[src/rtl/ab_input_debouncer.sv]
// ---------------------------------------------------------------------------
// ab_input_debouncer
//   Two-channel input conditioner for the 2-input AND stage. Each raw,
//   asynchronous, bouncy switch level is synchronised to clk and filtered.
//   The filtered level only changes after the synchronised input has held
//   its new value for DEB_CYCLES consecutive cycles. One-cycle rise/fall
//   pulses are produced on the edge where a filtered level changes.
//
// Parameters
//   DEB_CYCLES : cycles a new level must persist (1 .. 2**CNT_W-1)
//   CNT_W      : width of each channel's stability counter
//
// Ports
//   clk    : system clock, rising-edge active
//   rst_n  : asynchronous active-low reset
//   SW_A   : raw level, channel A
//   SW_B   : raw level, channel B
//   A, B   : debounced levels, feed the AND stage inputs
//   A_rise : one-cycle pulse when A goes 0->1
//   A_fall : one-cycle pulse when A goes 1->0
//   B_rise : one-cycle pulse when B goes 0->1
//   B_fall : one-cycle pulse when B goes 1->0
//
//   No combinational path exists from SW_* to any output.
// ---------------------------------------------------------------------------
module ab_input_debouncer #(
  parameter int DEB_CYCLES = 4,
  parameter int CNT_W      = 18
) (
  input  logic clk,
  input  logic rst_n,
  input  logic SW_A,
  input  logic SW_B,
  output logic A,
  output logic B,
  output logic A_rise,
  output logic A_fall,
  output logic B_rise,
  output logic B_fall
);

  // The two channels are identical and share nothing but clock and reset.
  ab_debounce_channel #(
    .DEB_CYCLES (DEB_CYCLES),
    .CNT_W      (CNT_W)
  ) u_chan_a (
    .clk   (clk),
    .rst_n (rst_n),
    .sw    (SW_A),
    .level (A),
    .rise  (A_rise),
    .fall  (A_fall)
  );

  ab_debounce_channel #(
    .DEB_CYCLES (DEB_CYCLES),
    .CNT_W      (CNT_W)
  ) u_chan_b (
    .clk   (clk),
    .rst_n (rst_n),
    .sw    (SW_B),
    .level (B),
    .rise  (B_rise),
    .fall  (B_fall)
  );

endmodule

// ---------------------------------------------------------------------------
// ab_debounce_channel
//   One channel: 2-flop synchroniser followed by a STABLE/PENDING filter.
//
// Ports
//   clk, rst_n : clock and asynchronous active-low reset
//   sw         : raw asynchronous level
//   level      : registered debounced level
//   rise, fall : registered one-cycle change pulses
// ---------------------------------------------------------------------------
module ab_debounce_channel #(
  parameter int DEB_CYCLES = 4,
  parameter int CNT_W      = 18
) (
  input  logic clk,
  input  logic rst_n,
  input  logic sw,
  output logic level,
  output logic rise,
  output logic fall
);

  typedef enum logic {
    STABLE  = 1'b0,
    PENDING = 1'b1
  } state_t;

  // Count value on which a mismatch has persisted long enough to flip.
  localparam logic [CNT_W-1:0] LAST = CNT_W'(DEB_CYCLES - 1);

  logic             s1;
  logic             s2;
  state_t           state;
  state_t           next_state;
  logic [CNT_W-1:0] cnt;
  logic [CNT_W-1:0] next_cnt;
  logic             next_level;
  logic             next_rise;
  logic             next_fall;
  logic             mismatch;

  // Two-flop synchroniser; only s2 is safe to use downstream.
  always_ff @(posedge clk or negedge rst_n) begin
    if (!rst_n) begin
      s1 <= 1'b0;
      s2 <= 1'b0;
    end else begin
      s1 <= sw;
      s2 <= s1;
    end
  end

  // Filter state and all outputs are registered together so the pulse
  // appears on exactly the edge where the level changes.
  always_ff @(posedge clk or negedge rst_n) begin
    if (!rst_n) begin
      state <= STABLE;
      cnt   <= '0;
      level <= 1'b0;
      rise  <= 1'b0;
      fall  <= 1'b0;
    end else begin
      state <= next_state;
      cnt   <= next_cnt;
      level <= next_level;
      rise  <= next_rise;
      fall  <= next_fall;
    end
  end

  // Next-state logic. Any return of s2 to the current level discards the
  // count, so a bounce during PENDING restarts the qualification window.
  // When DEB_CYCLES is 1 the very first mismatch already flips the level.
  always_comb begin
    next_state = state;
    next_cnt   = cnt;
    next_level = level;
    next_rise  = 1'b0;
    next_fall  = 1'b0;
    mismatch   = (s2 != level);

    case (state)
      STABLE: begin
        next_cnt = '0;
        if (mismatch) begin
          if (LAST == '0) begin
            next_level = s2;
            next_rise  = s2;
            next_fall  = ~s2;
          end else begin
            next_cnt   = CNT_W'(1);
            next_state = PENDING;
          end
        end
      end
      PENDING: begin
        if (!mismatch) begin
          next_cnt   = '0;
          next_state = STABLE;
        end else if (cnt == LAST) begin
          next_level = s2;
          next_rise  = s2;
          next_fall  = ~s2;
          next_cnt   = '0;
          next_state = STABLE;
        end else begin
          next_cnt = cnt + CNT_W'(1);
        end
      end
      default: begin
        next_cnt   = '0;
        next_state = STABLE;
      end
    endcase
  end

endmodule

[config.mk]
export PLATFORM = ihp-sg13g2
export DESIGN_NAME = ab_input_debouncer
export DESIGN_NICKNAME = d
export VERILOG_FILES = /design/src/rtl/ab_input_debouncer.sv
export SDC_FILE = /design/constraint.sdc
export NUM_CORES = 1
export LEC_CHECK = 0
export BUFFER_PORTS_ARGS = -buffer_cell sg13g2_buf_2
export CAP_MARGIN = 10
export CORE_AREA = 20 20 105 108
export CTS_BUF_LIST = sg13g2_buf_4
export CTS_CLUSTER_DIAMETER = 120
export DETAILED_ROUTE_END_ITERATION = 6
export DIE_AREA = 0 0 125 128
export MAX_ROUTING_LAYER = Metal4
export PLACE_DENSITY = 0.76
export SLEW_MARGIN = 20
export SYNTH_ARGS = -nofsm -noshare
export SYNTH_HDL_FRONTEND = slang
export SYNTH_SLANG_ARGS = --single-unit
[constraint.sdc]
create_clock -name clk -period 1.96 [get_ports clk]
set_clock_uncertainty 0.1 [all_clocks]
set_input_delay 0.196 -clock clk [delete_from_list [all_inputs] [get_ports clk]]
set_output_delay 0.196 -clock clk [all_outputs]
set_load 0.005 [all_outputs]
## Yosys cells after proc, flatten, opt, wreduce, memory -nomap -nowiden

Index checks and enable logic that the tools add are counted.

| storage, ports and cells | value |
|---|---|
| flip-flop bits (word level) | 48 |
| input bits | 4 |
| output and inout port bits | 6 |
| logic and storage cells | 54 |

| operators by class | value |
|---|---|
| add/subtract/negate cells | 2 |
| equality and inequality tests | 4 |
| mux-type cells | 28 |
| bitwise operators | 4 |
| reductions and logical operators | 2 |

Operator list:

| operator | number |
|---|---|
| 18-bit 2-to-1 mux | 4 |
| 18-bit one-hot mux with 2 select lines | 2 |
| 18-bit by 1-bit adder with 18-bit output, second input constant | 2 |
| 18-bit by 2-bit == test with 1-bit output, second input constant | 2 |
| 1-bit 2-to-1 mux | 20 |
| 3-bit AND reduction | 2 |
| 1-bit inverter | 4 |
| 1-bit one-hot mux with 2 select lines | 2 |
| 1-bit != test | 2 |

## Depth between registers and ports, before layout

Gate-level depths: netlist of the first run.

| depth | value |
|---|---|
| depth after elaboration | 4 |
| gate-level depth with buffers | 6 |
| mapped depth without buffers | 4 |

## Hierarchy

From an unflattened synthesis of the first run, not the netlist that was laid out.

| unflattened totals | value |
|---|---|
| cells, all modules | 224 |
| area total of the unflattened synthesis | 4216.7 sq um |

By module, submodules not included:

| module | instances | cells each | area each (sq um) | sequential area each (sq um) |
|---|---|---|---|---|
| ab_debounce_channel | 2 | 112 | 2108.3 | 1175.7 |

## Least setup slack after synthesis of the first run

OpenSTA, ideal clock, no wires.

| timing | value |
|---|---|
| path kind | reg-to-reg |
| start | register u_chan_b.cnt[0] |
| end | register u_chan_b.cnt[14] |
| setup time | 0.123 ns |
| arrival time | 0.896 ns |
| required time | 1.737 ns |
| slack | 0.840 ns |
| cell stages (with the launch flop) | 7 |
| buffers on the path | 2 |
| period minus slack after synthesis | 1.120 ns |
| cells stage by stage | dfrbpq_1 > and4_1 > buf_4 > nand4_1 > buf_4 > or3_1 > a21oi_1 |

| on the way | value |
|---|---|
| longest elaborated chain between the ends | 4 |
| elaborated cells between the ends (all ways) | 5 |
| classes of those cells | add/sub: 1; eq/ne: 1; mux: 3 |

Ends and longest elaborated chain:

| what | RTL line | text |
|---|---|---|
| start, declared | 103 | `logic [CNT_W-1:0] cnt;` |
| start signal, assigned | 132 | `cnt <= next_cnt;` |
| 18-bit by 1-bit adder with 18-bit output / 18-bit by 2-bit == test with 1-bit output (equally long branches) | 175, 168 |  |
| 18-bit 2-to-1 mux * | 168 | `end else if (cnt == LAST) begin` |
| 18-bit 2-to-1 mux * | 165 | `if (!mismatch) begin` |
| 18-bit one-hot mux with 2 select lines * | 150 | `case (state)` |
| net u_chan_b.next_cnt[14] | 104 | `logic [CNT_W-1:0] next_cnt;` |

The timed path passes the listed nets; every way through them passes the cells marked *.
A chain may end at the register's enable or synchronous reset.

## Worst setup path in the final report of the first run

| timing | value |
|---|---|
| start | register u_chan_a.cnt[0] |
| end | register u_chan_a.cnt[14] |

| on the way | value |
|---|---|
| longest elaborated chain between the ends | 4 |
| elaborated cells between the ends (all ways) | 5 |
| classes of those cells | add/sub: 1; eq/ne: 1; mux: 3 |

Ends and longest elaborated chain:

| what | RTL line |
|---|---|
| start, declared | 103 |
| start signal, assigned | 132 |
| 18-bit by 1-bit adder with 18-bit output / 18-bit by 2-bit == test with 1-bit output (equally long branches) | 175, 168 |
| 18-bit 2-to-1 mux * | 168 |
| 18-bit 2-to-1 mux * | 165 |
| 18-bit one-hot mux with 2 select lines * | 150 |
| net u_chan_a.next_cnt[14] | 104 |

Marks and branches as above.

==> results of run 1 <==
==> power groups by stage <==
| stage | Clock, mW | Sequential [mW] | Combinational, mW |
|---|---|---|---|
| after floorplan | 0 | 1.49 | 0.139 |
| after global placement | 0 | 1.49 | 0.197 |
| after detailed placement | 0 | 1.50 | 0.199 |
| after CTS | 0.377 | 1.48 | 0.203 |
| after global routing | 0.406 | 1.49 | 0.228 |
| final | 0.361 | 1.49 | 0.197 |
==> worst reg2reg max path, delay by kind of cell, from the launching register on <==
family / cells / stage delay [ns]
flip-flops: 1 / 0.25
AO/OA/AOI/OAI: 1 / 0.07
AND/OR/NAND/NOR: 3 / 0.85
==> repair_timing <==
item | 4_1_cts | 5_1_grt
resized for setup | 0 | 0
hold endpoints to repair | 2 | 0
hold buffers | 2 | 0
==> layout make-up <==
cell class                 instances  share of cell area, %
clock buffer                       9                   2.99
inverter                           7                  0.871
multi-input combinational        158                   37.6
sequential                        48                   53.8
timing repair buffer              24                   4.77
==> per-layer routing <==
layer	GRT usage, %	wire length (µm)	up-vias
Metal1	-	-	865
Metal2	14.0	3010	707
Metal3	6.40	2080	31
Metal4	0	190	0
Metal5	-	0	-
==> worst paths after layout <==
| kind | endpoint | slack, ns | cells after the start |
|---|---|---|---|
| setup / recovery | u_chan_a.cnt[14] | 0.56 | 4 |
| hold / removal | u_chan_a.cnt[11] | 0.04 | 1 |
| setup reg to reg | u_chan_a.cnt[14] | 0.56 | 4 |
| hold reg to reg | u_chan_a.s2 | 0.10 | 0 |
| max in group asynchronous | u_chan_a.level | 1.21 | 3 |
| min in group clk | u_chan_a.s2 | 0.10 | 0 |
==> cells by family after synthesis <==
| logic type | after synthesis |
|---|---|
| AOI/OAI and AO/OA | 24 |
| xor gates and xnor gates | 21 |
| buffers and inverters | 17 |
| DFF | 48 |
| and+or+nand+nor | 109 |
| muxes | 4 |
==> placed cells by master (no fill, tap or decap) <==
cell / count
nor3_2: 2
nand3_1: 9
a21o_1: 3
nor3_1: 2
mux2_1: 4
nor2b_1: 4
or2_1: 1
nand4_1: 16
and3_1: 2
or3_1: 9
o21ai_1: 9
nor4_1: 10
xor2_1: 11
dlygate4sd3_1: 2
xnor2_1: 10
buf_1: 13
nand2b_1: 2
and4_2: 1
buf_2: 9
a21oi_1: 12
and4_1: 3
buf_4: 9
and2_1: 7
dfrbpq_1: 48
nor2_1: 30
nand2_1: 11
inv_1: 7
==> sequential cells by signal, indices dropped and copies added, names as in the netlist <==
| name | flops |
|---|---|
| u_chan_a.rise | 1 |
| u_chan_a.s1 | 1 |
| u_chan_a.s2 | 1 |
| u_chan_a.state | 1 |
| u_chan_a.cnt | 18 |
| u_chan_b.rise | 1 |
| u_chan_a.fall | 1 |
| u_chan_b.s2 | 1 |
| u_chan_a.level | 1 |
| u_chan_b.fall | 1 |
| u_chan_b.s1 | 1 |
| u_chan_b.state | 1 |
| u_chan_b.cnt | 18 |
| u_chan_b.level | 1 |
==> results.md, run 1 <==
* Yosys warnings at 1
* Final Hold Vio Count at 0
* Psw at 361 µW
* Placed Area at 0.00421 mm²
* Vias in the first global route at 1520
* Sw frac at 17.7%
* Internal at 1.68 mW
* Cells after DPL at 235
* Drt total wl at 5.28 mm
* Crit-path slowest cell: nand4_1
* Post-synth cell types at 26
* Buffer depth of the longest clock path at 2
* Most common cell in the netlist: dfrbpq_1
* Pins over their fanout limit at 0
* Net Count, Synth at 227
* CTS tree: built
* Rows at 22
* Final HPWL DP at 3.87 mm
* Via density per instance at 6.52
* Nets@finish at 252
* Final Non-Filler Cells at 246
* Gpl congestion at 0.578
* Clock tree root driver cell: buf_4
* Setup ws final at 0.559 ns
* Share of layout cells above drive strength 1 at 8.54%
* Crit path DAT at 1.40 ns
* Setup TNS at 0 ns
* Post-Syn Area at 0.00415 mm²
* Status: completed
* Area leader, netlist: dfrbpq_1
* Ports at 10
* VDD IR-drop max at 0.00318 V
* Clock group share of total power at 17.7%
* Area growth from synthesis to layout at 5.42%
* Filler cell count at 346
* Slew @ Worst Pin at 0.358 ns
* Max Freq at 0.714 GHz
* Worst Setup SP: u_chan_a.cnt[0]
* CP endpoint kind: flop
* Worst path required time at 1.96 ns
* Top cells by area, synth: dfrbpq_1, nor2_1, nand4_1, xor2_1, xnor2_1
* Taps Inserted at 0
* Clock latency on the worst-skew pair at 0.23 ns
* Max Cap Violations at 0
* Post-synthesis mux area share at 1.75%
* Crit-path cells: and4_1 -> nand4_1 -> or3_1 -> a21oi_1
* Final setup viols at 0
* Simple-gate share of the synthesized area at 25.1%
* First-pass GRT wire length at 8.65 mm
* Worst Setup Path Type: reg2reg
* Slew margin rel. at 85.7%
* Mean Syn Cell Area at 18.6 µm²
* Num CTS Buffers at 9
* Crit Path Max Fanout at 8
* 1st-iter DRT viols at 80
* Comb pwr share at 9.6%
* Antenna violations before repair at 0
* Hold Slack at 0.0397 ns
* Core area at 0.00703 mm²
* Dominant synthesized flop cell: dfrbpq_1
* FF+latch area at 0.00235 mm²
* Yosys reg bits at 48
* Overall routing resource usage at 6.75%
* Die X at 125 µm
* Design Power at 2.04 mW
* Post-synthesis instance total at 223
* Largest net degree at the start of global routing at 9
* Multi-input gate area at 0.00165 mm²
* Critical Path Start Type: flop
* Setup slack at placement at 0.572 ns
* Total Die Area at 0.0160 mm²
* Clock Pin Slew Worst Setup and Hold Paths at 0.04 ns
* Die Height at 128 µm
* Via count at 1603
* Worst path max stage delay at 0.36 ns
* Number of inserted diodes at 0
* Power density cells at 467 mW/mm²
* Final Max Slew Viols at 0
* Port Buffers at 9
* Initial Util at 59.1%
* Largest family of logic cells by synthesized area: simple AND/OR/NAND/NOR gates
* Overflow after GRT at 0
* Sequential share of power at 72.7%
* Sequential share of the synthesized area at 56.7%
* Tightest Hold Check Type: in2async
* Routed len/inst at 21.5 µm
* CP bufs+invs at 0
* RR Startpoint: u_chan_a.cnt[0]
* Final critical-path share of the clock period at 71.5%
* Router iterations before antenna repair at 4
* Compound-Gate Fraction of Synth Area at 5.51%
* Area share of xor/xnor cells in the synthesized design at 7.35%
* RSZ-0062 raised after global routing: false
* H-tree lvl count at 3
* Share of the synthesized area in the top cell type at 56.7%
* Postcts setup bufs at 0
* Post-route ant nets at 0
* Commonest cells in the netlist: dfrbpq_1, nor2_1, nand4_1, a21oi_1
* Static Leak at 187 nW
* Post-route DRC violation count at 0
* Period minus WS final at 1.40 ns
* Final core occ at 62.3%
* Post-route cell area at 0.00437 mm²
* Critical path's top delay family: simple AND/OR/NAND/NOR gates
* Sinks on Clock Net at 48
Note: power is estimated with default switching activity, not from simulation.
==> run 2, diff against run 1 <==
--- a/config.mk
+++ b/config.mk
@@ -5,15 +5,16 @@
 export SDC_FILE = /design/constraint.sdc
 export NUM_CORES = 1
 export LEC_CHECK = 0
+export ABC_AREA = 1
 export BUFFER_PORTS_ARGS = -buffer_cell sg13g2_buf_2
 export CAP_MARGIN = 10
-export CORE_AREA = 20 20 105 108
+export CORE_AREA = 20 20 101 104
 export CTS_BUF_LIST = sg13g2_buf_4
 export CTS_CLUSTER_DIAMETER = 120
 export DETAILED_ROUTE_END_ITERATION = 6
-export DIE_AREA = 0 0 125 128
+export DIE_AREA = 0 0 121 124
 export MAX_ROUTING_LAYER = Metal4
-export PLACE_DENSITY = 0.76
+export PLACE_DENSITY = 0.77
 export SLEW_MARGIN = 20
 export SYNTH_ARGS = -nofsm -noshare
 export SYNTH_HDL_FRONTEND = slang
==> constraint.sdc (replaced) <==
create_clock -name clk -period 1.35 [get_ports clk]
set_clock_uncertainty 0.1 [all_clocks]
set_input_delay 0.135 -clock clk [delete_from_list [all_inputs] [get_ports clk]]
set_output_delay 0.135 -clock clk [all_outputs]
set_load 0.005 [all_outputs]
==> run 2 against run 1 <==
The flow now finishes with violations (negative setup slack). Combinational power rose by 100%. Final cell count rose by 25%. Non-clock buffer count rose by 55. Power rose by 52%. Via count rose by 8.9%. Clock power rose by 55%. Synthesized area fell by 8.9%. Synthesized cell count fell by 3.6%. Sequential power rose by 44%. Global-route usage rose by 1.2 points. Count of clock-buffer cells in the layout did not move. Critical path type unchanged.
==> results.md, run 2 <==
* Commonest non-fill, non-tap cells in the layout: buf_1, dfrbpq_1, nor2_1, inv_1, nor3_1
* Critical path's top delay family: simple AND/OR/NAND/NOR gates
* Failing checks: negative setup slack
* Filler cell count at 273 (-21%)
* Slew @ Worst Pin at 0.219 ns (-0.139 ns)
* R2R Setup Slk at -0.26 ns (-0.82 ns)
* Reg-to-reg endpoint: u_chan_a.cnt[17]
* Sequential share of the synthesized area at 62.2% (+5.5 points)
* Final HPWL DP at 3.92 mm (+1.3%)
* Num CTS Buffers at 9 (unchanged)
* Via density per instance at 5.68 (-13%)
* Setup slack at placement at -0.237 ns (-0.808 ns)
* Critical Path Start Type: flop
* Yosys warnings at 1 (unchanged)
* Clock Pin Slew Worst Setup and Hold Paths at 0.05 ns (about the same)
* Post-Syn Area at 0.00378 mm² (-8.9%)
* Total Die Area at 0.0150 mm² (-6.2%)
* Worst Setup SP: u_chan_a.cnt[0]
* Core area at 0.00640 mm² (-8.9%)
* 1st-iter DRT viols at 100 (+25%)
* Crit path DAT at 1.63 ns (+0.23 ns)
* Share of layout cells above drive strength 1 at 18.2% (+9.7 points)
* VDD IR-drop max at 0.00469 V (+48%)
* Setup ws final at -0.261 ns (-0.820 ns)
* Critical Path Sink: u_chan_a.cnt[17]
* Number of inserted diodes at 0 (unchanged)
* Post-synth cell types at 21 (-19%)
* Slew margin rel. at 91.3% (+5.6 points)
* Antenna violations before repair at 0 (unchanged)
* Power density cells at 667 mW/mm² (+43%)
* Share of the synthesized area in the top cell type at 62.2% (+5.5 points)
* Final Max Slew Viols at 0 (unchanged)
* Post-route DRC violation count at 0 (unchanged)
* Final Hold Vio Count at 0 (unchanged)
* CTS tree: built
* Drt total wl at 5.80 mm (+9.7%)
* Router iterations before antenna repair at 4 (unchanged)
* Largest regs: u_chan_a.cnt x18, u_chan_b.cnt x18
* Port Buffers at 9 (unchanged)
* Setup TNS at -1.77 ns (-1.77 ns)
* Area leader, netlist: dfrbpq_1
* Overall routing resource usage at 7.91% (+1.2 points)
* Post-route ant nets at 0 (unchanged)
* Routed len/inst at 18.9 µm (-12%)
* Most common cell in the netlist: dfrbpq_1
* Crit-path slowest cell: dfrbpq_1
* RR Startpoint: u_chan_a.cnt[0]
* Clock latency on the worst-skew pair at 0.24 ns (about the same)
* Final critical-path share of the clock period at 119% (+48 points)
* Max Cap Violations at 0 (unchanged)
* Final core occ at 72.6% (+10 points)
* Largest net degree at the start of global routing at 9 (unchanged)
* Die Height at 124 µm (-3.1%)
* Overflow after GRT at 0 (unchanged)
* Max Freq at 0.621 GHz (-13%)
* Initial Util at 59.0% (about the same)
* Status: finished with violations
* Top cells by area, synth: dfrbpq_1, nor2_1, nor3_1, inv_1, nor4_1
* Most common cell after layout, fill and taps aside: buf_1
* Commonest cells in the netlist: dfrbpq_1, nor2_1, inv_1, nor3_1, nor4_1
* Nets@finish at 307 (+22%)
* Crit Path Max Fanout at 3 (-5)
* Gpl congestion at 0.573 (-0.80%)
* Dominant synthesized flop cell: dfrbpq_1
* Tightest Hold Check Type: in2async
* Buffer depth of the longest clock path at 2 (unchanged)
* Via count at 1745 (+8.9%)
* Worst path max stage delay at 0.18 ns (-0.18 ns)
* Die X at 121 µm (-3.2%)
* Rows at 21 (-4.5%)
* Vias in the first global route at 1726 (+14%)
* Clock tree root driver cell: buf_4
* CP bufs+invs at 3 (+3)
* RSZ-0062 raised after global routing: true
* Period minus WS final at 1.61 ns (+0.210 ns)
* Most used cell, CP: nor3_2
* Net Count, Synth at 219 (-3.5%)
* CP endpoint kind: flop
* Final setup viols at 12 (+12)
* Pins over their fanout limit at 0 (unchanged)
* H-tree lvl count at 3 (unchanged)
* Post-synthesis instance total at 215 (-3.6%)
* Crit-path cells: nand3_1 -> buf_1 -> nor3_2 -> nand4_1 -> buf_2 -> nor3_2 -> nand4_1 -> buf_2 -> nor3_2 -> nand3_1 -> nand2b_2 -> nor2b_2
* Static Leak at 138 nW (-26%)
* Mean Syn Cell Area at 17.6 µm² (-5.5%)
* Area growth from synthesis to layout at 23.0%
* Worst path required time at 1.37 ns (-0.59 ns)
* Yosys reg bits at 48 (unchanged)
* Worst Setup Path Type: reg2reg
* Taps Inserted at 0 (unchanged)
* Sinks on Clock Net at 48 (unchanged)
* Reg2Reg Depth at 12 (+8)
* Critical Path Stages at 12 (+8)
* Ports at 10 (unchanged)
* First-pass GRT wire length at 9.64 mm (+11%)
==> run 2: changes by cell type after synthesis, moves of 8 or more <==
cell     delta
inv_1      +23
nand4_1     -8
nor2_1     +13
nor3_1     +25
or3_1       -9
xnor2_1     -8
xor2_1     -11
==> run 2: how the worst min path moves through the flow <==
stage / from / endpoint / slack (ns) / cells past startpoint
after floorplan: SW_A / u_chan_a.s1 / 0.07 / 0
after global placement: u_chan_a.s1 / u_chan_a.s2 / 0.09 / 0
after detailed placement: u_chan_a.s1 / u_chan_a.s2 / 0.08 / 0
after CTS: rst_n / u_chan_a.cnt[11] / 0.03 / 1
after global routing: rst_n / u_chan_a.cnt[11] / 0.02 / 1
final: rst_n / u_chan_a.cnt[11] / 0.02 / 1
==> run 2: cells by family after synthesis <==
logic type	synth area share (%)
simple gates	30.4
compound gates	1.92
flops	62.2
buf+inv	4.70
xor+xnor	0.768
==> run 2: final cells by class <==
cell class / instances / area, µm² / share of cell area (%)
clock inverter: 6 / 32.7 / 0.703
inverter: 30 / 163 / 3.51
multi-input combinational: 135 / 1330 / 28.7
sequential: 48 / 2360 / 50.7
clock buffer: 9 / 131 / 2.81
timing repair buffer: 79 / 633 / 13.6
==> run 2: worst register-to-register path, stage by stage (launching register included) <==
cell and delay [ns]:
dfrbpq_1 0.18, nand3_1 0.11, buf_1 0.10, nor3_2 0.09, nand4_1 0.12, buf_2 0.11, nor3_2 0.09, nand4_1 0.11
buf_2 0.12, nor3_2 0.11, nand3_1 0.13, nand2b_2 0.05, nor2b_2 0.10
==> run 2: routing by layer <==
layer   wire length, µm  share of wire, %  global-route usage (%)
Metal5                0                 0                       -
Metal4              103               1.8                   0.278
Metal3             2500                43                    9.22
Metal2             3190                55                    13.9
==> run 2: what timing repair did <==
item / 4_1_cts / 5_1_grt
endpoints found under the hold margin: 2 / 0
pin swaps: 5 / 5
setup endpoints to repair: 11 / 20
gates resized for setup: 6 / 17
setup buffers: 22 / 9
hold buffers: 2 / 0
==> run 2: where the power goes <==
part	total, mW	switching [mW]	internal, mW
registers	2.14	0.0484	2.09
logic	0.400	0.250	0.150
clock network	0.560	0.301	0.259
total	3.10	0.599	2.50
==> run 2: stage by stage <==
| stage | total power, mW | hold WS, ns | cell area, µm² | std cells |
|---|---|---|---|---|
| final | 3.10 | 0.0243 | 4650 | 307 |
| after global routing | 3.23 | 0.0204 | 4650 | 307 |
| after CTS | 3.10 | 0.0306 | 4550 | 304 |
| after detailed placement | 2.55 | 0.0842 | 4170 | 266 |
| after global placement | 2.53 | 0.0869 | 4170 | 266 |
| after floorplan | 2.37 | 0.0672 | 3780 | 215 |
==> run 3, diff against run 2 <==
--- a/config.mk
+++ b/config.mk
@@ -8,13 +8,13 @@
 export ABC_AREA = 1
 export BUFFER_PORTS_ARGS = -buffer_cell sg13g2_buf_2
 export CAP_MARGIN = 10
-export CORE_AREA = 20 20 101 104
+export CORE_AREA = 20 20 104 107
 export CTS_BUF_LIST = sg13g2_buf_4
 export CTS_CLUSTER_DIAMETER = 120
 export DETAILED_ROUTE_END_ITERATION = 6
-export DIE_AREA = 0 0 121 124
+export DIE_AREA = 0 0 124 127
 export MAX_ROUTING_LAYER = Metal4
-export PLACE_DENSITY = 0.77
+export PLACE_DENSITY_LB_ADDON = 0.3
 export SLEW_MARGIN = 20
 export SYNTH_ARGS = -nofsm -noshare
 export SYNTH_HDL_FRONTEND = slang
==> run 3 against run 2 <==
The flow still finishes with violations (negative setup slack). Register-to-register slack better by 0.096 ns. Sequential share of layout area is 0.14 points lower. Power is 1.3% higher. Hold slack better by 0.0090 ns. Utilization is 5.5 points lower. Largest cell class unchanged.
==> results.md, run 3 (synthesis results as in run 2) <==
* Pins over their fanout limit at 0 (unchanged)
* Slew @ Worst Pin at 0.222 ns (+0.00343 ns)
* Clock latency on the worst-skew pair at 0.23 ns (about the same)
* Cells after DPL at 269 (+1.1%)
* Crit Path Max Fanout at 5 (+2)
* Post-route ant nets at 0 (unchanged)
* Setup slack at placement at -0.146 ns (+0.0908 ns)
* Total Die Area at 0.0157 mm² (+5.0%)
* Power density cells at 674 mW/mm² (+0.99%)
* Taps Inserted at 0 (unchanged)
* Hold Slack at 0.0333 ns (+0.00898 ns)
* Rows at 22 (+4.8%)
* R2R Setup Slk at -0.17 ns (+0.10 ns)
* Drt total wl at 5.85 mm (+0.93%)
* Tightest Hold Check Type: in2async
* Commonest non-fill, non-tap cells in the layout: buf_1, dfrbpq_1, inv_1, nor2_1, nor3_1
* Overflow after GRT at 0 (unchanged)
* Die Height at 127 µm (+2.4%)
* Largest regs: u_chan_a.cnt x18, u_chan_b.cnt x18
* Crit path DAT at 1.53 ns (-0.10 ns)
* Static Leak at 166 nW (+20%)
* Num CTS Buffers at 9 (unchanged)
* VDD IR-drop max at 0.00470 V (about the same)
* Sinks on Clock Net at 48 (unchanged)
* Vias in the first global route at 1654 (-4.2%)
* Clock tree root driver cell: buf_4
* Metal2 WL at 3.53 mm (+11%)
* Final HPWL DP at 4.02 mm (+2.6%)
* Metal4 WL at 246 µm (+140%)
* Most common cell after layout, fill and taps aside: buf_1
* Port Buffers at 9 (unchanged)
* Worst path required time at 1.37 ns (about the same)
* Largest net degree at the start of global routing at 9 (unchanged)
* CTS tree: built
* Antenna violations before repair at 0 (unchanged)
* Design Power at 3.14 mW (+1.3%)
* Failing checks: negative setup slack
* Period minus WS final at 1.52 ns (-0.0957 ns)
* Final core occ at 67.1% (-5.5 points)
* CP endpoint kind: flop
* Critical Path Start Type: flop
* Router iterations before antenna repair at 4 (unchanged)
* WL Metal3 at 2.07 mm (-17%)
* Max Cap Violations at 0 (unchanged)
* Reg-to-reg endpoint: u_chan_b.cnt[17]
* Buffer depth of the longest clock path at 2 (unchanged)
* Post-route DRC violation count at 0 (unchanged)
* Via density per instance at 5.62 (-1.2%)
* Overall routing resource usage at 7.62% (-0.28 points)
* H-tree lvl count at 3 (unchanged)
* Max Freq at 0.660 GHz (+6.3%)
* Final setup viols at 9 (-3)
* RSZ-0062 raised after global routing: true
* Gpl congestion at 0.577 (+0.72%)
* Share of layout cells above drive strength 1 at 18.0% (-0.27 points)
* Ports at 10 (unchanged)
* Die X at 124 µm (+2.5%)
* Final Max Slew Viols at 0 (unchanged)
* Clock Pin Slew Worst Setup and Hold Paths at 0.05 ns (about the same)
* Slew margin rel. at 91.1% (-0.14 points)
* Number of inserted diodes at 0 (unchanged)
* Initial Util at 54.4% (-4.6 points)
* RR Startpoint: u_chan_b.cnt[0]
* 1st-iter DRT viols at 74 (-26%)
* Via count at 1719 (-1.5%)
* Worst Setup Path Type: reg2reg
* Setup ws final at -0.165 ns (+0.0957 ns)
* Final Non-Filler Cells at 306 (-0.33%)
* First-pass GRT wire length at 9.56 mm (-0.82%)
* Area growth from synthesis to layout at 23.3%
* Nets@finish at 306 (-0.33%)
* Status: finished with violations
* Final Hold Vio Count at 0 (unchanged)
* Final critical-path share of the clock period at 112% (-7.1 points)
* Core area at 0.00695 mm² (+8.5%)
* Routed len/inst at 19.1 µm (+1.3%)
* Reg2Reg Depth at 9 (-3)
-- run 3: cell types whose count changed in the layout (fill, tap and decap cells not counted), moves of 2 or more --
cell / before / now
nand2_1: 8 / 5
nor2_2: 5 / 8
nand2_2: 2 / 5
buf_2: 19 / 12
buf_1: 57 / 62
nor3_2: 10 / 8
nor3_1: 23 / 25
nor2_1: 38 / 35
-- run 3: worst max path at each step --
| stage | startpoint | end | slack (ns) | cells after the start |
|---|---|---|---|---|
| floorplan | u_chan_a.cnt[2] | u_chan_a.cnt[17] | -0.20 | 9 |
| global placement | u_chan_b.cnt[0] | u_chan_b.cnt[17] | -0.06 | 9 |
| detailed placement | u_chan_b.cnt[1] | u_chan_b.cnt[17] | -0.15 | 9 |
| CTS | u_chan_b.cnt[0] | u_chan_b.cnt[17] | -0.14 | 9 |
| global route | u_chan_b.cnt[0] | u_chan_b.cnt[17] | -0.31 | 9 |
| finish | u_chan_b.cnt[0] | u_chan_b.cnt[17] | -0.17 | 9 |
-- run 3: final cells by class --
type	count	area, µm²
multi-input cells	135	1350
flip-flops and latches	48	2360
inverters	30	165
fillers	338	2280
clock inverters	6	32.7
repair buffers	78	630
clock buffers	9	131
-- run 3: where the power goes --
group / total (mW) / internal (mW) / switching [mW]
clock: 0.567 / 0.259 / 0.309
combinational: 0.430 / 0.169 / 0.260
sequential: 2.14 / 2.09 / 0.0509
total: 3.14 / 2.52 / 0.620
-- run 3: worst max-delay path: stages (launching register included) --
cell and delay (ns):
dfrbpq_2 0.19, nand3_1 0.11, nor3_2 0.11, nand4_1 0.16, nor3_2 0.11, nand4_1 0.16, nor3_2 0.16, nand3_1 0.13
nand2b_1 0.07, nor2b_2 0.10
-- run 3: per-layer routing --
layer / share of wire, % / track usage [%] / up-vias
Metal1: - / - / 936
Metal2: 60 / 16.3 / 744
Metal3: 35 / 6.73 / 39
Metal4: 4.2 / 0.122 / 0
Metal5: 0 / - / -
-- run 3: what timing repair did --
item                                   CTS  global route
hold buffers                             2             0
setup buffers                           23             7
setup endpoints to repair               11            21
endpoints found under the hold margin    2             0
pin swaps                                6             7
gates resized for setup                  8            15
-- run 3: through the flow --
step	setup TNS (ns)	cell area (µm²)
floorplan	-0.916	3780
global placement	-0.276	4200
detailed placement	-0.757	4200
CTS	-0.823	4580
global route	-2.46	4660
finish	-0.937	4660
